File: src/rtl/uart_pkg.sv
// Shared UART definitions: data width, default FIFO depth and TX sequencer states.
package uart_pkg;

    localparam int unsigned UART_DATA_W         = 8;
    localparam int unsigned UART_FIFO_DEPTH_DEF = 16;

    typedef enum logic [1:0] {
        StIdle,
        StStart,
        StWaitBusy,
        StWaitDone
    } tx_fifo_state_t;

endpackage

File: src/rtl/uart_tx_fifo_if.sv
// Bundle between the UART receiver/transmitter and the TX FIFO sequencer.
// The environment (receiver, transmitter) is the master side; the FIFO block is the slave.
interface uart_tx_fifo_if #(
    parameter int unsigned DEPTH = uart_pkg::UART_FIFO_DEPTH_DEF
);
    import uart_pkg::*;

    localparam int unsigned ADDR_W = $clog2(DEPTH);

    logic [UART_DATA_W-1:0] rx_data;
    logic                   rx_done;
    logic                   tx_busy;
    logic [UART_DATA_W-1:0] tx_data;
    logic                   tx_start;
    logic                   empty;
    logic                   full;
    logic [ADDR_W:0]        count;
    logic                   overflow;
    logic [7:0]             drop_cnt;

    modport master (
        output rx_data, rx_done, tx_busy,
        input  tx_data, tx_start, empty, full, count, overflow, drop_cnt
    );

    modport slave (
        input  rx_data, rx_done, tx_busy,
        output tx_data, tx_start, empty, full, count, overflow, drop_cnt
    );

endinterface

File: src/rtl/uart_tx_fifo_sync_fifo.sv
// Circular byte FIFO with wrap-bit pointers; push is refused when full, pop when empty.
module sync_fifo
    import uart_pkg::*;
#(
    parameter int unsigned  DEPTH  = UART_FIFO_DEPTH_DEF,
    localparam int unsigned ADDR_W = $clog2(DEPTH)
) (
    input  logic                   i_clk,
    input  logic                   i_reset,
    input  logic                   i_push,
    input  logic [UART_DATA_W-1:0] i_wdata,
    input  logic                   i_pop,
    output logic [UART_DATA_W-1:0] o_rdata,
    output logic                   o_empty,
    output logic                   o_full,
    output logic [ADDR_W:0]        o_count
);

    logic [UART_DATA_W-1:0] r_mem [DEPTH];
    logic [ADDR_W:0]        r_wr_ptr;
    logic [ADDR_W:0]        r_rd_ptr;
    logic                   w_push_ok;
    logic                   w_pop_ok;

    // Full: same slot, opposite lap. Empty: identical pointers.
    assign o_empty   = (r_wr_ptr == r_rd_ptr);
    assign o_full    = (r_wr_ptr[ADDR_W-1:0] == r_rd_ptr[ADDR_W-1:0]) &&
                       (r_wr_ptr[ADDR_W] != r_rd_ptr[ADDR_W]);
    assign o_count   = r_wr_ptr - r_rd_ptr;
    assign o_rdata   = r_mem[r_rd_ptr[ADDR_W-1:0]];

    // Fullness is judged before any same-cycle pop, so a pop never frees room for a push.
    assign w_push_ok = i_push && !o_full;
    assign w_pop_ok  = i_pop && !o_empty;

    // Storage write; contents are don't-care after reset.
    always_ff @(posedge i_clk) begin
        if (w_push_ok) begin
            r_mem[r_wr_ptr[ADDR_W-1:0]] <= i_wdata;
        end
    end

    // Pointer update; both wrap naturally at 2^(ADDR_W+1).
    always_ff @(posedge i_clk) begin
        if (i_reset) begin
            r_wr_ptr <= '0;
            r_rd_ptr <= '0;
        end else begin
            if (w_push_ok) r_wr_ptr <= r_wr_ptr + 1'b1;
            if (w_pop_ok)  r_rd_ptr <= r_rd_ptr + 1'b1;
        end
    end

endmodule

File: src/rtl/uart_tx_fifo.sv
// Buffers received bytes and feeds them to the UART transmitter one frame at a time.
// Optional drop statistics (overflow flag, drop counter) are built when
// UART_TX_FIFO_OVF_STAT_EN is defined; otherwise those outputs are constant 0.
module uart_tx_fifo
    import uart_pkg::*;
#(
    parameter int unsigned DEPTH = UART_FIFO_DEPTH_DEF
) (
    input  logic           i_clk,
    input  logic           i_reset,
    uart_tx_fifo_if.slave  bus
);

    localparam int unsigned ADDR_W = $clog2(DEPTH);

    tx_fifo_state_t         r_state;
    tx_fifo_state_t         w_state_d;
    logic                   w_pop;
    logic [UART_DATA_W-1:0] w_rdata;
    logic                   w_empty;
    logic                   w_full;
    logic [ADDR_W:0]        w_count;
    logic [UART_DATA_W-1:0] r_tx_data;
    logic                   r_tx_start;

    sync_fifo #(
        .DEPTH (DEPTH)
    ) u_fifo (
        .i_clk   (i_clk),
        .i_reset (i_reset),
        .i_push  (bus.rx_done),
        .i_wdata (bus.rx_data),
        .i_pop   (w_pop),
        .o_rdata (w_rdata),
        .o_empty (w_empty),
        .o_full  (w_full),
        .o_count (w_count)
    );

    // Next-state logic; a pop happens only on the Idle->Start transition.
    always_comb begin
        w_state_d = r_state;
        w_pop     = 1'b0;
        unique case (r_state)
            StIdle: begin
                if (!w_empty && !bus.tx_busy) begin
                    w_pop     = 1'b1;
                    w_state_d = StStart;
                end
            end
            StStart:    w_state_d = StWaitBusy;
            StWaitBusy: if (bus.tx_busy)  w_state_d = StWaitDone;
            StWaitDone: if (!bus.tx_busy) w_state_d = StIdle;
            default:    w_state_d = StIdle;
        endcase
    end

    // State register plus registered transmitter outputs; tx_start is high exactly in Start.
    always_ff @(posedge i_clk) begin
        if (i_reset) begin
            r_state    <= StIdle;
            r_tx_start <= 1'b0;
            r_tx_data  <= '0;
        end else begin
            r_state    <= w_state_d;
            r_tx_start <= w_pop;
            if (w_pop) r_tx_data <= w_rdata;
        end
    end

    assign bus.tx_data  = r_tx_data;
    assign bus.tx_start = r_tx_start;
    assign bus.empty    = w_empty;
    assign bus.full     = w_full;
    assign bus.count    = w_count;

`ifdef UART_TX_FIFO_OVF_STAT_EN
    logic       w_drop;
    logic       r_overflow;
    logic [7:0] r_drop_cnt;

    assign w_drop = bus.rx_done && w_full;

    // Sticky overflow flag and saturating count of refused pushes.
    always_ff @(posedge i_clk) begin
        if (i_reset) begin
            r_overflow <= 1'b0;
            r_drop_cnt <= '0;
        end else if (w_drop) begin
            r_overflow <= 1'b1;
            if (r_drop_cnt != 8'hFF) r_drop_cnt <= r_drop_cnt + 8'd1;
        end
    end

    assign bus.overflow = r_overflow;
    assign bus.drop_cnt = r_drop_cnt;
`else
    assign bus.overflow = 1'b0;
    assign bus.drop_cnt = '0;
`endif

endmodule

File: src/flat_wrapper.sv
// flat-port wrapper written by rule: the top's interface ports become plain ports
module uart_tx_fifo_flat import uart_pkg::*;
#(
    parameter int unsigned DEPTH = UART_FIFO_DEPTH_DEF
)
  (i_clk, i_reset, bus_rx_data, bus_rx_done, bus_tx_busy, bus_tx_data, bus_tx_start, bus_empty, bus_full, bus_count, bus_overflow, bus_drop_cnt);
  uart_tx_fifo_if #(.DEPTH(DEPTH)) bus_i ();
  input  logic i_clk;
  input  logic i_reset;
  input wire logic [$bits(bus_i.rx_data)-1:0] bus_rx_data;
  input wire logic [$bits(bus_i.rx_done)-1:0] bus_rx_done;
  input wire logic [$bits(bus_i.tx_busy)-1:0] bus_tx_busy;
  output wire logic [$bits(bus_i.tx_data)-1:0] bus_tx_data;
  output wire logic [$bits(bus_i.tx_start)-1:0] bus_tx_start;
  output wire logic [$bits(bus_i.empty)-1:0] bus_empty;
  output wire logic [$bits(bus_i.full)-1:0] bus_full;
  output wire logic [$bits(bus_i.count)-1:0] bus_count;
  output wire logic [$bits(bus_i.overflow)-1:0] bus_overflow;
  output wire logic [$bits(bus_i.drop_cnt)-1:0] bus_drop_cnt;
  assign bus_i.rx_data = bus_rx_data;
  assign bus_i.rx_done = bus_rx_done;
  assign bus_i.tx_busy = bus_tx_busy;
  assign bus_tx_data = bus_i.tx_data;
  assign bus_tx_start = bus_i.tx_start;
  assign bus_empty = bus_i.empty;
  assign bus_full = bus_i.full;
  assign bus_count = bus_i.count;
  assign bus_overflow = bus_i.overflow;
  assign bus_drop_cnt = bus_i.drop_cnt;
  uart_tx_fifo #(.DEPTH(DEPTH)) u_core (.i_clk(i_clk), .i_reset(i_reset), .bus(bus_i));
endmodule
File: config.mk
export PLATFORM = asap7
export DESIGN_NAME = uart_tx_fifo_flat
export DESIGN_NICKNAME = d
export VERILOG_FILES = /design/src/rtl/uart_pkg.sv /design/src/rtl/uart_tx_fifo_if.sv /design/src/rtl/uart_tx_fifo_sync_fifo.sv /design/src/rtl/uart_tx_fifo.sv /design/src/flat_wrapper.sv
export SDC_FILE = /design/constraint.sdc
export NUM_CORES = 1
export LEC_CHECK = 0
export BUFFER_PORTS_ARGS = -buffer_cell BUFx2_ASAP7_75t_R
export CAP_MARGIN = 20
export CORE_MARGIN = 1.2
export CORE_UTILIZATION = 65
export CORNER = TC
export CTS_CLUSTER_SIZE = 30
export DETAILED_ROUTE_END_ITERATION = 8
export MAX_ROUTING_LAYER = M5
export PLACE_DENSITY = 0.86
export REMOVE_ABC_BUFFERS = 1
export SETUP_SLACK_MARGIN = 20.0
export SYNTH_ARGS = -nofsm -noshare
export SYNTH_HDL_FRONTEND = slang
export SYNTH_SLANG_ARGS = --single-unit
File: constraint.sdc
# times in ps, capacitances in fF
create_clock -name i_clk -period 680 [get_ports i_clk]
set_input_delay 34 -clock i_clk [delete_from_list [all_inputs] [get_ports i_clk]]
set_output_delay 34 -clock i_clk [all_outputs]
set_load 3 [all_outputs]
File: asap7_excerpts/config.mk
# Excerpt of asap7/config.mk
# The design's config.mk overrides what is set with ?=.
export DONT_USE_CELLS          = *x1p*_ASAP7* *xp*_ASAP7*
export DONT_USE_CELLS          += SDF* ICG*
export MIN_ROUTING_LAYER       ?= M2
export MIN_CLK_ROUTING_LAYER   ?= M4
export MAX_ROUTING_LAYER       ?= M7
File: asap7_excerpts/tech.lef
# Excerpt of asap7/lef/asap7_tech_1x_201209.lef
LAYER M1
  TYPE ROUTING ;
  DIRECTION VERTICAL ;
  PITCH 0.036 ;
  WIDTH 0.018 ;
END M1
LAYER M2
  TYPE ROUTING ;
  DIRECTION HORIZONTAL ;
  WIDTH 0.018 ;
  PITCH 0.045 0.036 ;
END M2
LAYER M3
  TYPE ROUTING ;
  DIRECTION VERTICAL ;
  PITCH 0.036 ;
  WIDTH 0.018 ;
END M3
LAYER M4
  TYPE ROUTING ;
  DIRECTION HORIZONTAL ;
  PITCH 0.048 ;
  WIDTH 0.024 ;
END M4
LAYER M5
  TYPE ROUTING ;
  DIRECTION VERTICAL ;
  PITCH 0.048 ;
  WIDTH 0.024 ;
END M5
LAYER M6
  TYPE ROUTING ;
  DIRECTION HORIZONTAL ;
  PITCH 0.064 ;
  WIDTH 0.032 ;
END M6
LAYER M7
  TYPE ROUTING ;
  DIRECTION VERTICAL ;
  PITCH 0.064 ;
  WIDTH 0.032 ;
  TYPE ROUTING ;
  DIRECTION VERTICAL ;
END M7
# Excerpt of asap7/lef/asap7sc7p5t_28_R_1x_220121a.lef
SITE asap7sc7p5t
  CLASS CORE ;
  SIZE 0.054 BY 0.270 ;
END asap7sc7p5t
File: asap7_excerpts/setRC.tcl
# Excerpt of asap7/setRC.tcl
# kohm/um and fF/um, for estimates until the routed wires are extracted.
set_layer_rc -layer M2 -resistance 4.62311E-02 -capacitance 1.84542E-01
set_layer_rc -layer M3 -resistance 3.63251E-02 -capacitance 1.53955E-01
set_layer_rc -layer M4 -resistance 2.03083E-02 -capacitance 1.89434E-01
set_layer_rc -layer M5 -resistance 1.93005E-02 -capacitance 1.71593E-01
set_layer_rc -layer M6 -resistance 1.18619E-02 -capacitance 1.76146E-01
set_layer_rc -layer M7 -resistance 1.25311E-02 -capacitance 1.47030E-01
set_wire_rc -signal -resistance 3.23151E-02 -capacitance 1.73323E-01
set_wire_rc -clock -resistance 5.13971E-02 -capacitance 1.44549E-01
File: asap7_excerpts/cells.lib
/* Parts of the Liberty data used for synthesis and timing (excerpt, values as in the source).
   Cells: for some kinds of gate, the type with the most total area after synthesis. It also covers
   part of the worst setup path after layout. Some of that path's arcs have their delay table, with
   only the index points near the path's slews and loads. Where several tables fit an arc's edges,
   the slowest sets its delay; tables that set no delay on this path are left out. All files have
   the units and conditions of the first. Everything else is left out. */
/* asap7/lib/NLDM/asap7sc7p5t_AO_RVT_TT_nldm_211120.lib.gz */
library (asap7sc7p5t_AO_RVT_TT_nldm_211120) {
  delay_model : table_lookup;
  capacitive_load_unit (1,ff);
  leakage_power_unit : "1pW";
  time_unit : "1ps";
  voltage_unit : "1V";
  nom_temperature : 25;
  nom_voltage : 0.7;
  operating_conditions (PVT_0P7V_25C) {
    process : 1;
    temperature : 25;
    voltage : 0.7;
  }
  cell (AO21x1_ASAP7_75t_R) {
    area : 0.08748;
    leakage_power () {
      value : 121.333;
    }
    pin (Y) {
      direction : output;
      function : "(A1 * A2) + (B)";
    }
    pin (A1) {
      direction : input;
      capacitance : 0.556025;
    }
    pin (A2) {
      direction : input;
      capacitance : 0.57002;
    }
    pin (B) {
      direction : input;
      capacitance : 0.570737;
    }
  }
}
/* asap7/lib/NLDM/asap7sc7p5t_INVBUF_RVT_TT_nldm_220122.lib.gz */
library (asap7sc7p5t_INVBUF_RVT_TT_nldm_211120) {
  lu_table_template (delay_template_7x7_x1) {
    variable_1 : input_net_transition;
    variable_2 : total_output_net_capacitance;
  }
  cell (BUFx3_ASAP7_75t_R) {
    area : 0.08748;
    pin (Y) {
      direction : output;
      function : "A";
      timing () {
        related_pin : "A";
        timing_sense : positive_unate;
        timing_type : combinational;
        cell_rise (delay_template_7x7_x1) {
          index_1 ("20, 40");
          index_2 ("23.04, 46.08, 92.16");
          values ( \
            "50.1283, 80.6707, 141.619", \
            "55.5787, 85.9752, 146.954" \
          );
        }
      }
    }
    pin (A) {
      direction : input;
      capacitance : 0.62959;
    }
  }
  cell (INVx1_ASAP7_75t_R) {
    area : 0.04374;
    pin (Y) {
      direction : output;
      function : "!A";
      timing () {
        related_pin : "A";
        timing_sense : negative_unate;
        timing_type : combinational;
        cell_fall (delay_template_7x7_x1) {
          index_1 ("160, 320");
          index_2 ("0.72, 1.44, 2.88");
          values ( \
            "22.5185, 31.2389, 44.3655", \
            "28.6074, 40.4989, 58.5851" \
          );
        }
      }
    }
    pin (A) {
      direction : input;
      capacitance : 0.619928;
    }
  }
}
/* asap7/lib/NLDM/asap7sc7p5t_SEQ_RVT_TT_nldm_220123.lib */
library (asap7sc7p5t_SEQ_RVT_TT_nldm_220123) {
  cell (DFFHQNx1_ASAP7_75t_R) {
    area : 0.2916;
    leakage_power () {
      value : 229.737;
    }
    pin (QN) {
      direction : output;
      function : "IQN";
    }
    pin (CLK) {
      direction : input;
      capacitance : 0.474736;
    }
    pin (D) {
      direction : input;
      capacitance : 0.558822;
    }
    ff (IQN,IQNN) {
      clocked_on : "CLK";
      next_state : "!D";
    }
  }
}
/* asap7/lib/NLDM/asap7sc7p5t_SIMPLE_RVT_TT_nldm_211120.lib.gz */
library (asap7sc7p5t_SIMPLE_RVT_TT_nldm_211120) {
  lu_table_template (delay_template_7x7_x1) {
    variable_1 : input_net_transition;
    variable_2 : total_output_net_capacitance;
  }
  cell (AND2x2_ASAP7_75t_R) {
    area : 0.08748;
    pin (Y) {
      direction : output;
      function : "(A * B)";
      timing () {
        related_pin : "B";
        timing_sense : positive_unate;
        timing_type : combinational;
        cell_fall (delay_template_7x7_x1) {
          index_1 ("20, 40");
          index_2 ("1.44, 2.88");
          values ( \
            "24.3725, 27.4639", \
            "30.8326, 34.0313" \
          );
        }
      }
    }
    pin (A) {
      direction : input;
      capacitance : 0.483326;
    }
    pin (B) {
      direction : input;
      capacitance : 0.526322;
    }
  }
  cell (FAx1_ASAP7_75t_R) {
    area : 0.20412;
    pin (CON) {
      direction : output;
      function : "(!A * !B) + (!A * !CI) + (!B * !CI)";
      timing () {
        related_pin : "A";
        timing_sense : negative_unate;
        timing_type : combinational;
        when : "(B * !CI)";
        cell_rise (delay_template_7x7_x1) {
          index_1 ("10, 20");
          index_2 ("2.88, 5.76");
          values ( \
            "38.1244, 60.7281", \
            "41.0582, 63.6835" \
          );
        }
      }
    }
    pin (SN) {
      direction : output;
      function : "(A * B * !CI) + (A * !B * CI) + (!A * B * CI) + (!A * !B * !CI)";
    }
    pin (A) {
      direction : input;
      capacitance : 1.82696;
    }
    pin (B) {
      direction : input;
      capacitance : 1.99671;
    }
    pin (CI) {
      direction : input;
      capacitance : 1.49446;
    }
  }
  cell (NAND2x1_ASAP7_75t_R) {
    area : 0.08748;
    leakage_power () {
      value : 91.2355;
    }
    pin (Y) {
      direction : output;
      function : "(!A) + (!B)";
    }
    pin (A) {
      direction : input;
      capacitance : 0.990183;
    }
    pin (B) {
      direction : input;
      capacitance : 0.990331;
    }
  }
  cell (NOR2x1_ASAP7_75t_R) {
    area : 0.08748;
    leakage_power () {
      value : 82.0628;
    }
    pin (Y) {
      direction : output;
      function : "(!A * !B)";
    }
    pin (A) {
      direction : input;
      capacitance : 1.00136;
    }
    pin (B) {
      direction : input;
      capacitance : 1.01718;
    }
  }
  cell (XNOR2x2_ASAP7_75t_R) {
    area : 0.16038;
    pin (Y) {
      direction : output;
      function : "(A * B) + (!A * !B)";
      timing () {
        related_pin : "B";
        timing_sense : negative_unate;
        timing_type : combinational;
        when : "!A";
        cell_fall (delay_template_7x7_x1) {
          index_1 ("10, 20");
          index_2 ("1.44, 2.88, 5.76");
          values ( \
            "35.6131, 39.2336, 45.1802", \
            "38.2382, 41.883, 47.8217" \
          );
        }
      }
    }
    pin (A) {
      direction : input;
      capacitance : 0.972655;
    }
    pin (B) {
      direction : input;
      capacitance : 0.940348;
    }
  }
}
-- Word-level counts from Yosys, hierarchy flattened
Memory sizes are Yosys's and may differ from the RTL's. A register that Yosys moved wholly into a read port is not among the register bits.
Index checks and enable logic that the tools add are counted.
- memories: 1
- flip-flop bits (word level): 13
- word-level logic and storage cells: 34
- bits in latches: 0
- output and inout bits: 25
- input port bits: 12
- bits in writable memories: 128
- ROM bits: 0
- memories (memory ; words ; bits a word ; read ports ; clocked after Yosys merged registers in ; wr ports ; RTL line ; RTL):
    u_core.u_fifo.r_mem ; 16 ; 8 ; 1 ; 1 ; 1 ; uart_tx_fifo_sync_fifo.sv:19 ; logic [UART_DATA_W-1:0] r_mem [DEPTH];
- reduce and logical (&&, ||, !) cells: 9
- eq/ne operators: 9
- muxes and demuxes: 8
- bitwise logic cells: 0
- $mul: 0
- $add $sub $neg: 3
- order comparisons: 0
- shift-type cells: 0
- divide/modulo/power cells: 0
- operator list (kind ; number):
    $add 5x1->5 const B ; 2
    $pmux 2 s4 ; 1
    $mux 2 ; 3
    $eq 5x5->1 ; 1
    $sub 5x5->5 ; 1
    $eq 2x2->1 const B ; 2
    $eq 4x4->1 ; 1
    $logic_and 1x1->1 ; 4
    $mux 1 ; 4
    $ne 2x2->1 const B ; 2
    $logic_not 1->1 ; 3
    $reduce_and 3->1 ; 1
    $eq 2x1->1 const B ; 1
    $logic_not 2->1 ; 1
    $ne 2x1->1 const B ; 1
    $ne 1x1->1 ; 1

-- Depth between registers and ports, before layout
- depth in word-level cells: 6
- mapped depth: 10
- mapped depth without buffers: 7

-- Cells and area by module
Synthesis repeated with hierarchy kept, for this count alone.
- cell total of the unflattened synthesis: 908
- area total of the unflattened synthesis: 110.341 µm²
- by module, submodules not included (module ; cells an instance ; seq. area each (µm²) ; instances ; area each (µm²)):
    sync_fifo ; 849 ; 41.407 ; 1 ; 102.804
    uart_tx_fifo ; 59 ; 3.208 ; 1 ; 7.538

-- Least setup slack after synthesis
No wires, ideal clock.
- path type: register -> output
- start point: reg u_core.u_fifo.r_rd_ptr[1]
- end point: out bus_count[4]
- setup slack: 355.0 ps
- arrival: 291.0 ps
- stages on the path, launching flop included: 8
- path through: DFFHQNx1 BUFx3 BUFx2 INVx1 FAx1 MAJx2 MAJx2 XNOR2x2
- cells in the longest elaborated chain, start to end: 1
- ends and longest elaborated chain (item ; RTL line ; RTL):
    start: declaration ; uart_tx_fifo_sync_fifo.sv:21 ; logic [ADDR_W:0] r_rd_ptr;
    start signal: assignment ; uart_tx_fifo_sync_fifo.sv:50 ; if (w_pop_ok) r_rd_ptr <= r_rd_ptr + 1'b1;
    $sub 5x5->5 ; uart_tx_fifo_sync_fifo.sv:29 ; assign o_count = r_wr_ptr - r_rd_ptr;
    end: declaration ; flat_wrapper.sv:17 ; output wire logic [$bits(bus_i.count)-1:0] bus_count;
No other way between the ends.

-- Final worst setup path
- start point: reg u_core.u_fifo.r_rd_ptr[0]
- end point: out bus_count[4]
The elaborated chain is that of the path after synthesis.

-- Use of the excerpt's cells after synthesis
- cells by type (cell ; number ; area (µm²)):
    DFFHQNx1 ; 149 ; 43.448
    NAND2x1 ; 108 ; 9.448
    NOR2x1 ; 84 ; 7.348
    AO21x1 ; 80 ; 6.998
    INVx1 ; 69 ; 3.018
    AND2x2 ; 26 ; 2.274
    BUFx3 ; 17 ; 1.487
    XNOR2x2 ; 8 ; 1.283
    FAx1 ; 2 ; 0.408
    other types (25) ; 275 ; 29.918
    total ; 818 ; 105.632

-- Worst setup path after layout, arc by arc
Extracted parasitics: loads include the wires, and delays are computed at the effective capacitance, not at the whole load.
- path type: register -> output
- clock arrival at the launching flip-flop: 83.4 ps
- arc by arc (cell ; arc ; transitions ; input wire delay (ps) ; input transition (ps) ; output load (fF) ; arc delay (ps)):
    DFFHQNx2 ; CLK to QN ; rise to rise ; 0.0 ; 15.3 ; 2.50 ; 61.7
    BUFx3 ; A to Y ; rise to rise ; 0.2 ; 26.8 ; 52.88 ; 82.9
    INVx1 ; A to Y ; rise to fall ; 12.0 ; 177.9 ; 1.33 ; 30.8
    AND2x2 ; B to Y ; fall to fall ; 0.1 ; 39.2 ; 2.01 ; 31.8
    FAx1 ; A to CON ; fall to rise ; 0.2 ; 14.6 ; 2.93 ; 39.8
    MAJx2 ; C to Y ; rise to rise ; 0.2 ; 82.4 ; 1.44 ; 37.7
    MAJx2 ; C to Y ; rise to rise ; 0.2 ; 14.2 ; 1.47 ; 25.5
    XNOR2x2 ; B to Y ; rise to fall ; 0.1 ; 17.4 ; 0.79 ; 35.9
    BUFx2 ; A to Y ; fall to fall ; 0.1 ; 9.6 ; 3.25 ; 23.6
- arrival: 466.4 ps
- data required time: 646.0 ps
- setup slack: 179.6 ps

==> impl_metrics.yaml <==
cts:
  cts_sinks: 149
  cts-buffers-inserted: 17
  clockBufferDepth: 2
  clock_latency_ps: 86
  clockRootBuffer: "BUFx4"
  post-cts-setup-buffers: 0
  cts_tree: "done"
  htreeDepth: 4
  path_clk_slew_ps: 16
flow_run:
  maxCapViolCount: 0
yosys:
  ys_ff_latch: 149
  yosysTopAreaCell: "DFFHQNx1"
  synth_top_area_share: 0.411
  synthCells: 818
  yosys-top-cells-area: "DFFHQNx1 (41%), NAND2x1 (8.9%), NOR2x1 (7.0%), AO21x1 (6.6%), OA211x2 (6.2%)"
  synth_area_per_cell_um2: 0.129
  ys_warn_count: 1
  synth_flop_cell: "DFFHQNx1"
  synthArstFlopShare: 0
  netlist_area_um2: 106
  synth_cell_type_count: 34
  yosysSeqAreaShare: 0.411
cells_and_area:
  final_cells: 913
  final_area_um2: 111
  finalNetCount: 824
  n_antenna_cell: 0
  multi_input_area_um2: 51.6
  drive_gt1_frac: 0.302
  num-fill-cells: 748
  syn_to_final_growth_pct: 4.68
  final-seq-area_um2: 43.5
setup_path:
  crit_path_max_fanout: 69
  worstPathArrival_ps: 466
  cpMostUsedCell: "MAJx2"
  end_kind: "output port"
  worst_ep_required_time_ps: 646
  cp_slowest_cell: "BUFx3"
  critPathKind: "reg2out"
  crit_buf_inv: 3
  start_kind: "register"
  cp_cell_sequence: "BUFx3 -> INVx1 -> AND2x2 -> FAx1 -> MAJx2 -> MAJx2 -> XNOR2x2 -> BUFx2"
  slowest_delay_ps: 83
  cp_top_family: "buffers and inverters"
timing:
  finalCritPeriodShare: 0.736
  max-slew-margin-rel: 0.318
  fin_crit_ps: 500
  max_freq_mhz: 2000
  final_max_slew_viol_count: 0
  report.final.hold_viol_count: 0
  setup_viol: 0
  fin_skew_ps: 6.16
  tightest_slew_ps: 218
  rsz0062_at_grt: "false"
  tns_ps: 0
route:
  drt_wl_total_um: 1970
  antenna_left: 0
  num_vias: 6827
  drcViolationCount: 0
  drtIter0Drc: 217
  first_pass_iters: 6
  routedWlPerCell_um: 2.15
  vias_per_cell: 7.48
floorplanning:
  rows: 46
  fp.dieArea_um2: 229
  die_w_um: 15.1
  ios: 37
  core_area_um2: 158
  initial_core_util: 0.670
  fp.dieH_um: 15.1
placement:
  dpl.cell_count: 870
  place_congestion: 0.613
  portBuffers: 27
  dp_hpwl_um: 1270
  dpl_cell_area_um2: 104
run_status:
  status: "finished clean"
global_routing:
  grt_pass1_vias: 6150
  grt_usage: 0.138
  grt-ovfl-total: 0
  grt_pass1_wl_um: 3090
  grt_max_degree: 70
power_and_ir_drop:
  ir_worst_vdd_v: 0.00246
  p_leak_uw: 0.0983
  fin_total_pwr_uw: 784
  power.density_nw_per_um2: 7090
min_path:
  min_path_type: "in2reg"
==> flip-flops by register name, summed over array words and instances (netlist names) <==
name	cells
u_core.u_fifo.r_mem	128
u_core.bus.tx_data	8
u_core.u_fifo.r_rd_ptr	5
u_core.u_fifo.r_wr_ptr	5
u_core.r_state	2
u_core.bus.tx_start	1
==> cell usage after synthesis, types with 2 or more instances <==
library cell    n
DFFHQNx1      149
NAND2x1       108
NOR2x1         84
AO21x1         80
INVx1          69
OA211x2        56
OA21x2         49
BUFx2          43
OR3x1          31
AND2x2         26
BUFx6f         19
AO21x2         17
BUFx3          17
AND3x1          8
AO32x1          8
AOI221x1        8
XNOR2x2         8
OR4x1           7
AND4x1          6
XOR2x2          5
AND5x2          3
FAx1            2
MAJx2           2
OAI21x1         2
OR2x2           2
==> path summary, 6_finish.rpt <==
path	start	end	slack [ps]	cells past startpoint
min	bus_rx_done	u_core.u_fifo.r_wr_ptr[0]$_SDFFE_PP0P_	6	3
max	u_core.u_fifo.r_rd_ptr[0]$_SDFFE_PP0P_	bus_count[4]	180	8
max reg2reg	u_core.u_fifo.r_rd_ptr[3]$_SDFFE_PP0P_	u_core.u_fifo.r_wr_ptr[4]$_SDFFE_PP0P_	229	6
min reg2reg	u_core.u_fifo.r_mem[15][2]$_DFFE_PP_	u_core.u_fifo.r_mem[15][2]$_DFFE_PP_	65	2
==> routing by layer <==
metal  wire, um  up-vias  GRT usage  share of wire
M1            -     2674          -              -
M2          708     3695      0.240           0.36
M3          977      420      0.217           0.50
M4          245       38     0.0335           0.12
M5           34        0     0.0261          0.017
M6            0        0          -              0
M7            0        -          -              0
==> repair_timing <==
item,4_1_cts,5_1_grt
hold endpoints to repair,18,10
gates resized for setup,0,0
hold buffers,9,4
==> power by group <==
part	internal, uW	switching (uW)
Combinational	88.1	72.4
Clock	174	103
Sequential	318	28.7
==> metrics by stage <==
stage                     setup WS [ps]   util  hold slack [ps]
final                               180  0.702             5.94
after global routing                168  0.702             1.38
after CTS                           181  0.700            0.566
after detailed placement            241  0.657             53.4
after global placement              245  0.657             53.4
after floorplan                    70.6      -             31.2
==> worst min-delay path, delay by kind of cell <==
kind / cells / cell delay, ps
AOI/OAI and AO/OA: 1 / 26
buffers and inverters: 1 / 26
and+or+nand+nor: 1 / 16
==> cells by family after synthesis <==
| family | synth area share |
|---|---|
| xor gates and xnor gates | 0.0231 |
| and+or+nand+nor | 0.241 |
| AOI/OAI and AO/OA | 0.218 |
| DFF | 0.411 |
| adders and majority gates | 0.00635 |
| buffers and inverters | 0.0998 |
| other | 0.000414 |
==> placed cells by master, fill, tap and decap left out, types with 6 or more instances in the layout <==
cell and count:
AND2x2 26, AND3x1 8, AND4x1 6, AO21x1 80, AO21x2 17, AO32x1 8
AOI221x1 8, BUFx10 17, BUFx2 41, DFFHQNx1 147, INVx1 69, NAND2x1 108
NOR2x1 84, OA211x2 56, OA21x2 49, OR3x1 31, OR4x1 7, TIELOx1 9
XNOR2x2 8
==> layout make-up <==
type / instances / share of cell area
Sequential cell: 149 / 0.393
Tie cell: 9 / 0.00356
Inverter: 71 / 0.0285
Timing Repair Buffer: 44 / 0.0295
Multi-Input combinational cell: 518 / 0.467
Tap cell: 92 / 0.0243
Clock buffer: 23 / 0.0488
Clock inverter: 7 / 0.00554
Power figures use the tool's default switching activity.
